File: src/rtl/regfile_access_sequencer.sv
// regfile_access_sequencer: initiator for the 4xWORD_LENGTH accumulator register file.
//   Accepts one request at a time, reads two operands, hands them to the ALU, waits
//   for the result, optionally writes it back for one cycle and captures the CZN flags.
// Ports: req_* (controller request, req_ready high only when idle), rf_* (register
//   file pins), op_a/op_b/op_valid + res_valid/res_data (ALU handshake), flags, done,
//   txn_count (completed transactions, 8-bit wrapping).
module regfile_access_sequencer #(
  parameter int WORD_LENGTH = 8,
  parameter int READ_WAIT   = 1
) (
  input  logic                   clk,
  input  logic                   rst,
  input  logic                   req_valid,
  output logic                   req_ready,
  input  logic [1:0]             req_rs1,
  input  logic [1:0]             req_rs2,
  input  logic [1:0]             req_rd,
  input  logic                   req_wb,
  output logic [1:0]             rf_read_reg1,
  output logic [1:0]             rf_read_reg2,
  input  logic [WORD_LENGTH-1:0] rf_read_data1,
  input  logic [WORD_LENGTH-1:0] rf_read_data2,
  output logic [WORD_LENGTH-1:0] op_a,
  output logic [WORD_LENGTH-1:0] op_b,
  output logic                   op_valid,
  input  logic                   res_valid,
  input  logic [WORD_LENGTH-1:0] res_data,
  output logic [1:0]             rf_write_reg,
  output logic [WORD_LENGTH-1:0] rf_write_data,
  output logic                   rf_write_reg_en,
  input  logic [2:0]             rf_czn,
  output logic [2:0]             flags,
  output logic                   done,
  output logic [7:0]             txn_count
);

  // A READ_WAIT of 0 would leave no cycle for the register file to respond.
  localparam int         RW_EFF    = (READ_WAIT < 1) ? 1 : READ_WAIT;
  localparam logic [7:0] WAIT_LOAD = 8'(RW_EFF - 1);

  typedef enum logic [2:0] {S_IDLE, S_READ, S_EXEC, S_WRITE, S_DONE} state_t;

  state_t                 state_q, state_d;
  logic [7:0]             cnt_q, cnt_d;
  logic [1:0]             rs1_q, rs1_d, rs2_q, rs2_d, rd_q, rd_d;
  logic                   wb_q, wb_d;
  logic [WORD_LENGTH-1:0] op_a_q, op_a_d, op_b_q, op_b_d, wdata_q, wdata_d;
  logic [2:0]             flags_q, flags_d;
  logic [7:0]             txn_q, txn_d;
  logic                   op_valid_q, op_valid_d, wen_q, wen_d;
  logic                   done_q, done_d, ready_q, ready_d;

  always_comb begin
    state_d = state_q;
    cnt_d   = cnt_q;
    rs1_d   = rs1_q;
    rs2_d   = rs2_q;
    rd_d    = rd_q;
    wb_d    = wb_q;
    op_a_d  = op_a_q;
    op_b_d  = op_b_q;
    wdata_d = wdata_q;
    flags_d = flags_q;
    txn_d   = txn_q;
    case (state_q)
      S_IDLE: begin
        if (req_valid) begin
          rs1_d   = req_rs1;
          rs2_d   = req_rs2;
          rd_d    = req_rd;
          wb_d    = req_wb;
          cnt_d   = WAIT_LOAD;
          state_d = S_READ;
        end
      end
      S_READ: begin
        if (cnt_q == 8'd0) begin
          op_a_d  = rf_read_data1;
          op_b_d  = rf_read_data2;
          state_d = S_EXEC;
        end else begin
          cnt_d = cnt_q - 8'd1;
        end
      end
      S_EXEC: begin
        if (res_valid) begin
          if (wb_q) begin
            wdata_d = res_data;
            state_d = S_WRITE;
          end else begin
            state_d = S_DONE;
          end
        end
      end
      S_WRITE: begin
        // The register file derives CZN from write_data during this cycle.
        flags_d = rf_czn;
        state_d = S_DONE;
      end
      S_DONE: begin
        txn_d   = txn_q + 8'd1;
        state_d = S_IDLE;
      end
      default: state_d = S_IDLE;
    endcase
    // Strobes are registered from the next state so they change only on clk.
    op_valid_d = (state_d == S_EXEC);
    wen_d      = (state_d == S_WRITE);
    done_d     = (state_d == S_DONE);
    ready_d    = (state_d == S_IDLE);
  end

  always_ff @(posedge clk) begin
    if (rst) begin
      state_q    <= S_IDLE;
      cnt_q      <= 8'd0;
      rs1_q      <= 2'd0;
      rs2_q      <= 2'd0;
      rd_q       <= 2'd0;
      wb_q       <= 1'b0;
      op_a_q     <= '0;
      op_b_q     <= '0;
      wdata_q    <= '0;
      flags_q    <= 3'd0;
      txn_q      <= 8'd0;
      op_valid_q <= 1'b0;
      wen_q      <= 1'b0;
      done_q     <= 1'b0;
      ready_q    <= 1'b1;
    end else begin
      state_q    <= state_d;
      cnt_q      <= cnt_d;
      rs1_q      <= rs1_d;
      rs2_q      <= rs2_d;
      rd_q       <= rd_d;
      wb_q       <= wb_d;
      op_a_q     <= op_a_d;
      op_b_q     <= op_b_d;
      wdata_q    <= wdata_d;
      flags_q    <= flags_d;
      txn_q      <= txn_d;
      op_valid_q <= op_valid_d;
      wen_q      <= wen_d;
      done_q     <= done_d;
      ready_q    <= ready_d;
    end
  end

  assign req_ready       = ready_q;
  assign rf_read_reg1    = rs1_q;
  assign rf_read_reg2    = rs2_q;
  assign op_a            = op_a_q;
  assign op_b            = op_b_q;
  assign op_valid        = op_valid_q;
  assign rf_write_reg    = rd_q;
  assign rf_write_data   = wdata_q;
  assign rf_write_reg_en = wen_q;
  assign flags           = flags_q;
  assign done            = done_q;
  assign txn_count       = txn_q;

endmodule
File: config.mk
export PLATFORM = ihp-sg13g2
export DESIGN_NAME = regfile_access_sequencer
export DESIGN_NICKNAME = d
export VERILOG_FILES = /design/src/rtl/regfile_access_sequencer.sv
export SDC_FILE = /design/constraint.sdc
export NUM_CORES = 1
export LEC_CHECK = 0
export ABC_AREA = 1
export BUFFER_PORTS_ARGS = -buffer_cell sg13g2_buf_2
export CAP_MARGIN = 20
export CORE_MARGIN = 30
export CORE_UTILIZATION = 53
export CTS_BUF_LIST = sg13g2_buf_2
export CTS_CLUSTER_SIZE = 6
export DETAILED_ROUTE_END_ITERATION = 10
export MAX_ROUTING_LAYER = Metal4
export PLACE_DENSITY_LB_ADDON = 0.12
export SKIP_CTS_REPAIR_TIMING = 1
export SLEW_MARGIN = 20
export SYNTH_ARGS = -nofsm -noshare
export SYNTH_HDL_FRONTEND = slang
export SYNTH_SLANG_ARGS = --single-unit
File: constraint.sdc
create_clock -name clk -period 1.4 [get_ports clk]
set_input_delay 0.14 -clock clk [delete_from_list [all_inputs] [get_ports clk]]
set_output_delay 0.14 -clock clk [all_outputs]
set_load 0.005 [all_outputs]
==> results of run 1 <==
cell usage after synthesis (2+ instances only):
| master | n |
|---|---|
| nand2_1 | 30 |
| inv_1 | 54 |
| buf_4 | 3 |
| dfrbpq_1 | 56 |
| nor3_2 | 3 |
| nor2_1 | 18 |
| nor2b_1 | 10 |
| nand2_2 | 2 |
| nand3_1 | 11 |
| a21oi_1 | 39 |
| nor3_1 | 12 |
| buf_1 | 9 |
| nor2_2 | 5 |
| o21ai_1 | 40 |
cells by family after synthesis:
logic type             Yosys count  synth area share (%)
AO/OA/AOI/OAI                   79                 15.34
buffers and inverters           67                 8.816
flip-flops                      56                 58.72
other                            1                0.1553
AND/OR/NAND/NOR                 93                 16.97
worst max-delay path by stage:
stage	startpoint	endpoint	slack [ns]	cells past startpoint
floorplan	cnt_q[0]	op_a[0]	0.31	8
global placement	cnt_q[0]	op_a[7]	0.12	7
detailed placement	cnt_q[0]	op_a[3]	0.04	7
CTS	cnt_q[0]	op_a[3]	0.008	7
global route	cnt_q[0]	cnt_q[1]	-0.003	10
finish	cnt_q[0]	cnt_q[1]	0.11	10
final cells by class:
class                      instances  area, µm²
clock buffer                       9      81.65
multi-input combinational        172       1513
inverter                          54      293.9
timing repair buffer             106      968.9
fill                             439       2480
tie                               56      406.4
sequential                        56       2747
layer usage:
layer	share of wire (%)	GRT usage [%]
Metal5	0	-
Metal4	0.70	0
Metal3	44	9.055
Metal2	56	14.47
critical path, delay by kind of cell (launching register included):
| family | cells | cell delay (ns) |
|---|---|---|
| buffers and inverters | 1 | 0.11 |
| DFF | 1 | 0.22 |
| and+or+nand+nor | 9 | 0.84 |
metrics by stage:
| step | hold WS [ns] | worst slack [ns] | utilization, % | cells | TNS (ns) |
|---|---|---|---|---|---|
| CTS | 0.01761 | 0.007682 | 70.11 | 449 | 0 |
| global route | 0.0005186 | -0.002982 | 70.79 | 453 | -0.002982 |
| detailed placement | 0.2784 | 0.03783 | 69.15 | 440 | 0 |
| global placement | 0.2742 | 0.1160 | 69.15 | 440 | 0 |
| floorplan | 0.1987 | 0.3141 | - | 351 | 0 |
| finish | 0.03179 | 0.1106 | 70.79 | 453 | 0 |
power breakdown:
| group | total [W] | internal, W | switching [W] |
|---|---|---|---|
| combinational | 0.000770 | 0.000335 | 0.000435 |
| sequential | 0.00251 | 0.00243 | 0.0000793 |
| clock | 0.000448 | 0.000129 | 0.000319 |
| total | 0.00373 | 0.00290 | 0.000834 |
==> impl_metrics.yaml, run 1 <==
power_and_ir_drop:
  p_leak_nw: 179.2
  pwr_density_cell_mw_per_mm2: 620.5
  ir_worst_vdd_uv: 6311
  power_w: 0.003730
synth:
  syn_avg_cell_area_um2: 15.78
  synth_area_mm2: 0.004672
  yosysTopAreaCellShare_pct: 58.72
  ys.flop_type: "dfrbpq_1"
  synth-seq-area-share_pct: 58.72
  yosys.area.top_type: "dfrbpq_1"
  syn_inst: 296
  synth_area_leaders: "dfrbpq_1 59%, o21ai_1 7.8%, a21oi_1 7.6%"
  synth.yosys.warnings: 1
  ys_seq_elements: 56
  yosysUniqueCellTypes: 18
die:
  initial_core_util_pct: 55.02
  taps: 0
  pin_count: 83
  rows: 24
  die_w_um: 153.9
  core_mm2: 0.008491
  die_y_um: 153.9
  dieArea_mm2: 0.02368
worst_setup_path:
  cpPeakStageDelay_ns: 0.22
  rr_startpoint: "cnt_q[0]"
  regToRegSetupSlack_ns: 0.11
  arrival_ns: 1.44
  required_ns: 1.55
  crit_chain: "nor2_2, nand3_1, nor3_2, nand3_1, nand2_2, nand2_2, buf_4, nand2_1, nand2_1, nor2_1"
  critPathLaunchType: "register"
  slowest_stage: "dfrbpq_2"
  cp-end-kind: "register"
  crit_type: "register to register"
  r2r_cells: 10
  r2r_end: "cnt_q[1]"
  crit_path_max_fanout: 7
placement:
  place_hpwl_um: 8190
  dpl_cell_area_mm2: 0.005871
  io_buffer_count: 82
  routabilityCongestion: 0.6870
sta:
  drv_slew: 0
  period_needed_ns: 1.289
  worst_pin_slew_ns: 0.2282
  max_slew_margin_pct: 90.90
  finClkSkew_ns: 0.01384
  hold_violations: 0
  setup_violations: 0
  drv_fanout: 0
  max_freq_ghz: 0.7756
  period_share_pct: 92.10
drt:
  wl_metal4_um: 70
  num_vias: 2193
  drc: 0
  drtAntennaViolNets: 0
  metal2Wirelength_um: 5541
  first_pass_iters: 4
  wl_um: 9943
  wl_per_cell_um: 21.95
  wl_metal3_um: 4331
  routed_via_density: 4.841
  initialDrtViolationCount: 138
clock_network:
  numCtsBuffers: 9
  cts_tree: "done"
  insertion_delay_ns: 0.27
  cts_sinks: 56
  cts.htree.levels: 3
  clk_path_buf_depth: 2
  cts-root-buf: "buf_2"
  clk_pin_slew_ns: 0.08
global_route:
  grt-ovfl-total: 0
  grtUsageTotal_pct: 7.950
  grt_pass1_wl_um: 15000
  grt_pass1_vias: 2317
  grt_max_degree: 9
  antenna_found_initial: 0
outcome:
  outcome: "finished, final reports clean"
finish:
  nets: 493
  layout.cells.most_common_list: "97 x buf_2, 56 x tiehi, 54 x inv_1, 54 x dfrbpq_1, 40 x o21ai_1"
  antenna_cells: 0
  mostFrequentLayoutCell: "buf_2"
  syn2layout_area_growth_pct: 28.66
  final_cell_area_mm2: 0.006011
  drive_gt1_share_pct: 24.94
min_path:
  worst_hold_startpoint: "res_data[6]"
  holdPathStages: 3
  min_to: "rf_write_data[6]"
  hp-class: "input pin to register"
run:
  cap_violations: 0
Power figures use the tool's default switching activity.
==> run 2: changes to the inputs <==
--- a/config.mk
+++ b/config.mk
@@ -5,11 +5,10 @@
 export SDC_FILE = /design/constraint.sdc
 export NUM_CORES = 1
 export LEC_CHECK = 0
-export ABC_AREA = 1
 export BUFFER_PORTS_ARGS = -buffer_cell sg13g2_buf_2
 export CAP_MARGIN = 20
 export CORE_MARGIN = 30
-export CORE_UTILIZATION = 53
+export CORE_UTILIZATION = 54
 export CTS_BUF_LIST = sg13g2_buf_2
 export CTS_CLUSTER_SIZE = 6
 export DETAILED_ROUTE_END_ITERATION = 10
==> run 2 against run 1 <==
Net effect:
- critical path depth decreased by 5
- clock skew shrank 0.0087 ns
- largest power group unchanged
- non-clock buffer count shrank 1
- die area is 1.1% higher
- first-iteration DRC count is 42% lower
- largest cell class unchanged
- global-route usage shrank 0.38 points
- clock power decreased by 3%
==> impl_metrics.yaml, run 2 <==
outcome:
  outcome: "finished, final reports clean"
die:
  pin_count: 83
  taps: 0
  die_y_um: 154.7
  dieArea_mm2: 0.02393
  die_w_um: 154.7
  core_mm2: 0.008535
  initial_core_util_pct: 56.74
  rows: 24
drt:
  initialDrtViolationCount: 80
  routed_via_density: 4.880
  drtAntennaViolNets: 0
  num_vias: 2074
  drc: 0
  first_pass_iters: 6
  wl_um: 9431
  wl_per_cell_um: 22.19
power_and_ir_drop:
  p_leak_nw: 176.9
  ir_worst_vdd_uv: 3668
  pwr_density_cell_mw_per_mm2: 475.8
  power_w: 0.002914
synth:
  synth.yosys.warnings: 1
  yosys-top-cells-count: "56 x dfrbpq_1, 41 x nand2_1, 35 x nor2b_1"
  yosysUniqueCellTypes: 28
  syn_avg_cell_area_um2: 17.94
  ys_seq_elements: 56
  yosys.area.top_type: "dfrbpq_1"
  synth_area_mm2: 0.004843
  synth_area_leaders: "dfrbpq_1 57%, nor2b_1 6.6%, nand2_1 6.1%"
  ys.flop_type: "dfrbpq_1"
  yosysTopAreaCellShare_pct: 56.65
  synth-seq-area-share_pct: 56.65
  synth_most_common_cell: "dfrbpq_1"
  syn_inst: 270
placement:
  place_hpwl_um: 7850
  routabilityCongestion: 0.6419
  dp_slack_ns: 0.1236
  io_buffer_count: 82
sta:
  finClkSkew_ns: 0.005095
  period_needed_ns: 1.293
  max_freq_ghz: 0.7733
  setup_violations: 0
  max_slew_margin_pct: 89.15
  hold_slack_ns: 0.03974
  drv_slew: 0
  period_share_pct: 92.37
  hold_violations: 0
  rsz0062_at_grt: "no"
  finalSetupTns_ns: 0
  setup_ws_ns: 0.1068
  worst_pin_slew_ns: 0.2720
  drv_fanout: 0
min_path:
  hp-class: "input pin to register"
global_route:
  antenna_found_initial: 0
  grt_pass1_wl_um: 14450
  grt_pass1_vias: 2206
  grtUsageTotal_pct: 7.568
  grt-ovfl-total: 0
  grt_max_degree: 9
worst_setup_path:
  cp-end-kind: "register"
  cpPeakStageDelay_ns: 0.24
  crit_path_max_fanout: 8
  arrival_ns: 1.45
  worst_path_dominant_cell_family: "simple AND/OR/NAND/NOR gates"
  required_ns: 1.56
  crit_chain: "nor3_2, nand3_1, nor2_2, buf_1, mux2_1"
  crit_type: "register to register"
  slowest_stage: "dfrbpq_1"
  critPathLaunchType: "register"
  cp_num_buf_inv: 1
clock_network:
  cts.htree.levels: 3
  cts_tree: "done"
  cts-root-buf: "buf_2"
  clk_path_buf_depth: 2
  cts_sinks: 56
  clk_pin_slew_ns: 0.08
  insertion_delay_ns: 0.26
  numCtsBuffers: 9
finish:
  syn2layout_area_growth_pct: 26.45
  layout.cells.most_common_list: "95 x buf_2, 56 x dfrbpq_1, 56 x tiehi"
  multi_input_area_mm2: 0.001958
  nets: 465
  mostFrequentLayoutCell: "buf_2"
  fill_cells: 423
  drive_gt1_share_pct: 24.71
  antenna_cells: 0
  seq_area_mm2: 0.002743
run:
  cap_violations: 0
[run 2: cell types whose count changed in the layout (fill, tap and decap cells not counted), sizes merged, moves of 9 or more]
cell   change
a21oi     -15
nor2b     +25
inv       -51
mux2      +17
o21ai     -34
nand2      +9
[run 2: worst register-to-register path, stage by stage (launching register included)]
cell and delay (ns):
dfrbpq_1 0.24, nor3_2 0.17, nand3_1 0.18, nor2_2 0.14
buf_1 0.24, mux2_1 0.21
[run 2: metrics by stage]
step / cell area, µm² / std cells / utilization [%]
2_1_floorplan: 5242 / 325 / -
3_3_place_gp: 6042 / 416 / 70.79
3_5_place_dp: 6042 / 416 / 70.79
4_1_cts: 6124 / 425 / 71.75
5_1_grt: 6124 / 425 / 71.75
6_report: 6124 / 425 / 71.75
[run 2: per-layer routing]
layer / wire length, µm / vias up / track usage [%] / share of wire (%)
Metal2: 5743 / 844 / 15.10 / 61
Metal3: 3611 / 24 / 7.597 / 38
Metal5: 0 / - / - / 0
Metal4: 76 / 0 / 0 / 0.81
Metal1: - / 1206 / - / -
[run 2: path summary, 6_finish.rpt]
kind	from	to	slack [ns]	depth (start not counted)
worst min-delay path	req_rs1[1]	rf_read_reg1[1]	0.04	3
worst max register to register	cnt_q[0]	op_a[6]	0.11	5
worst min register to register	rf_write_data[0]	rf_write_data[0]	0.31	2
worst max-delay path	cnt_q[0]	op_a[6]	0.11	5
[run 2: kinds of logic after synthesis]
logic type      share of synthesized area (%)
mux                                     6.594
xor+xnor                                2.098
other cells                            0.1499
buf+inv                                 2.773
flops                                   56.65
simple gates                            26.11
compound gates                          5.620
[run 2: where the power goes]
group | switching, W | total, W | internal, W
Combinational | 0.000127 | 0.000258 | 0.000131
Sequential | 0.0000180 | 0.00222 | 0.00220
Clock | 0.000305 | 0.000433 | 0.000128
[run 2: final cells by class]
class	count	area share [%]
tie cells	56	6.637
clock buffers	9	1.333
inverters	3	0.2667
repair buffers	105	14.99
flip-flops and latches	56	44.80
multi-input cells	196	31.97
==> run 3: changes to the inputs <==
--- a/config.mk
+++ b/config.mk
@@ -14,6 +14,7 @@
 export DETAILED_ROUTE_END_ITERATION = 10
 export MAX_ROUTING_LAYER = Metal4
 export PLACE_DENSITY_LB_ADDON = 0.12
+export REMOVE_ABC_BUFFERS = 1
 export SKIP_CTS_REPAIR_TIMING = 1
 export SLEW_MARGIN = 20
 export SYNTH_ARGS = -nofsm -noshare
==> run 3 against run 2 <==
Net effect:
- register-to-register slack better by 0.03 ns
- sequential share of layout area down 0.11 points
- die area unchanged
- sequential power about the same
- sequential cell count unchanged
==> impl_metrics.yaml, run 3 (same netlist as run 2, synthesis figures left out) <==
die:
  core_mm2: 0.008535
  taps: 0
  die_y_um: 154.7
  initial_core_util_pct: 56.74
  rows: 24
  dieArea_mm2: 0.02393
  pin_count: 83
  die_w_um: 154.7
global_route:
  grt_util_metal4_pct: 0.07569
  grt_pass1_vias: 2225
  grt-ovfl-total: 0
  grtUsageTotal_pct: 7.718
  metal3_usage_pct: 8.636
  use_metal2_pct: 14.17
  grt-busiest-layer: "Metal2"
  antenna_found_initial: 0
  grt_pass1_wl_um: 14720
  grt_max_degree: 9
placement:
  io_buffer_count: 82
  place_hpwl_um: 8216
  place_inst: 416
  routabilityCongestion: 0.6684
sta:
  setup_violations: 0
  period_needed_ns: 1.259
  drv_slew: 0
  worst_pin_slew_ns: 0.3233
  rsz0062_at_grt: "no"
  max_freq_ghz: 0.7941
  finalSetupTns_ns: 0
  period_share_pct: 89.94
  hold_violations: 0
  max_slew_margin_pct: 87.10
  finClkSkew_ns: 0.009546
  hold_slack_ns: 0.03876
  drv_fanout: 0
drt:
  drc: 0
  first_pass_iters: 4
  metal2Wirelength_um: 5492
  routed_via_density: 5.099
  wl_um: 9834
  drtAntennaViolNets: 0
  wl_metal3_um: 4204
  num_vias: 2172
  initialDrtViolationCount: 105
  wl_per_cell_um: 23.08
  wl_metal4_um: 138
worst_setup_path:
  rr_startpoint: "cnt_q[0]"
  crit_type: "register to register"
  required_ns: 1.55
  slowest_stage: "dfrbpq_1"
  critPathLaunchType: "register"
  arrival_ns: 1.41
  worst_path_dominant_cell_family: "simple AND/OR/NAND/NOR gates"
  crit_path_max_fanout: 8
  crit_chain: "nor3_2, nand3_1, nor2_2, buf_1, mux2_2"
  regToRegSetupSlack_ns: 0.14
  cp-end-kind: "register"
  r2r_cells: 5
  r2r_end: "op_b[5]"
  cpPeakStageDelay_ns: 0.25
  cp_num_buf_inv: 1
clock_network:
  cts.htree.levels: 3
  clk_pin_slew_ns: 0.08
  cts_tree: "done"
  numCtsBuffers: 9
  insertion_delay_ns: 0.26
  cts-root-buf: "buf_2"
  clk_path_buf_depth: 2
  cts_sinks: 56
min_path:
  worst_hold_startpoint: "res_data[6]"
  min_to: "rf_write_data[6]"
  holdPathStages: 3
  hp-class: "input pin to register"
finish:
  syn2layout_area_growth_pct: 26.75
  antenna_cells: 0
  layoutNonFillerInstCount: 426
  drive_gt1_share_pct: 24.41
  mostFrequentLayoutCell: "buf_2"
  nets: 466
  fill_cells: 440
  layout.cells.most_common_list: "94 x buf_2, 56 x dfrbpq_1, 56 x tiehi"
power_and_ir_drop:
  switching_share_pct: 15.36
  seqPwrFrac_pct: 76.4
  p_leak_nw: 172.5
  pwr_density_cell_mw_per_mm2: 474.4
  intPower_w: 0.002465
  ir_worst_vdd_uv: 3443
  p_sw_w: 0.0004472
  power_frac_comb_pct: 8.9
  clkPwrFrac_pct: 14.7
run:
  cap_violations: 0
outcome:
  outcome: "finished, final reports clean"
run 3: changes by cell type in the layout (fill, tap and decap cells not counted):
cell,delta
buf_1,+1
dlygate4sd3_1,+1
buf_2,-1
run 3: power by group through the flow:
stage	registers (W)	clock network, W	logic (W)
after floorplan	0.00227	0	0.000128
final	0.00222	0.000427	0.000260
after global routing	0.00222	0.000499	0.000289
after global placement	0.00227	0	0.000254
after detailed placement	0.00227	0	0.000259
after CTS	0.00222	0.000447	0.000260
run 3: worst register-to-register path: cells and delay by family (launching register included):
kind	cells	stage delay, ns
AND/OR/NAND/NOR	3	0.45
multiplexers	1	0.23
buffers and inverters	1	0.22
flip-flops	1	0.25
run 3: worst max-delay path by stage:
stage               depth (start not counted)  slack [ns]  endpoint     start
global placement                            5        0.19   op_b[1]  cnt_q[0]
CTS                                         5        0.16   op_b[5]  cnt_q[0]
floorplan                                   4        0.21   op_b[0]  cnt_q[0]
global route                                5        0.07   op_b[5]  cnt_q[0]
finish                                      5        0.14   op_b[5]  cnt_q[0]
detailed placement                          5        0.18   op_b[5]  cnt_q[0]
run 3: final cells by class:
| class | count | area [µm²] | share of cell area, % |
|---|---|---|---|
| clock buffers | 9 | 81.65 | 1.330 |
| inverters | 3 | 16.33 | 0.2660 |
| multi-input cells | 196 | 1958 | 31.89 |
| flip-flops and latches | 56 | 2743 | 44.69 |
| tie cells | 56 | 406.4 | 6.621 |
| repair buffers | 106 | 932.6 | 15.19 |
run 3: layer usage:
metal / share of wire [%] / vias to the layer above
Metal3: 43 / 36
Metal4: 1.4 / 0
Metal5: 0 / -
Metal1: - / 1206
Metal2: 56 / 930
run 3: stage by stage:
stage                     util [%]  area [µm²]  setup WS, ns  total power (W)
final                        71.92        6138        0.1408         0.002912
after global routing         71.92        6138       0.06679         0.003007
after CTS                    71.73        6122        0.1573         0.002929
after detailed placement     70.77        6040        0.1820         0.002531
after global placement       70.77        6040        0.1935         0.002525
after floorplan                  -        5124        0.2121         0.002399
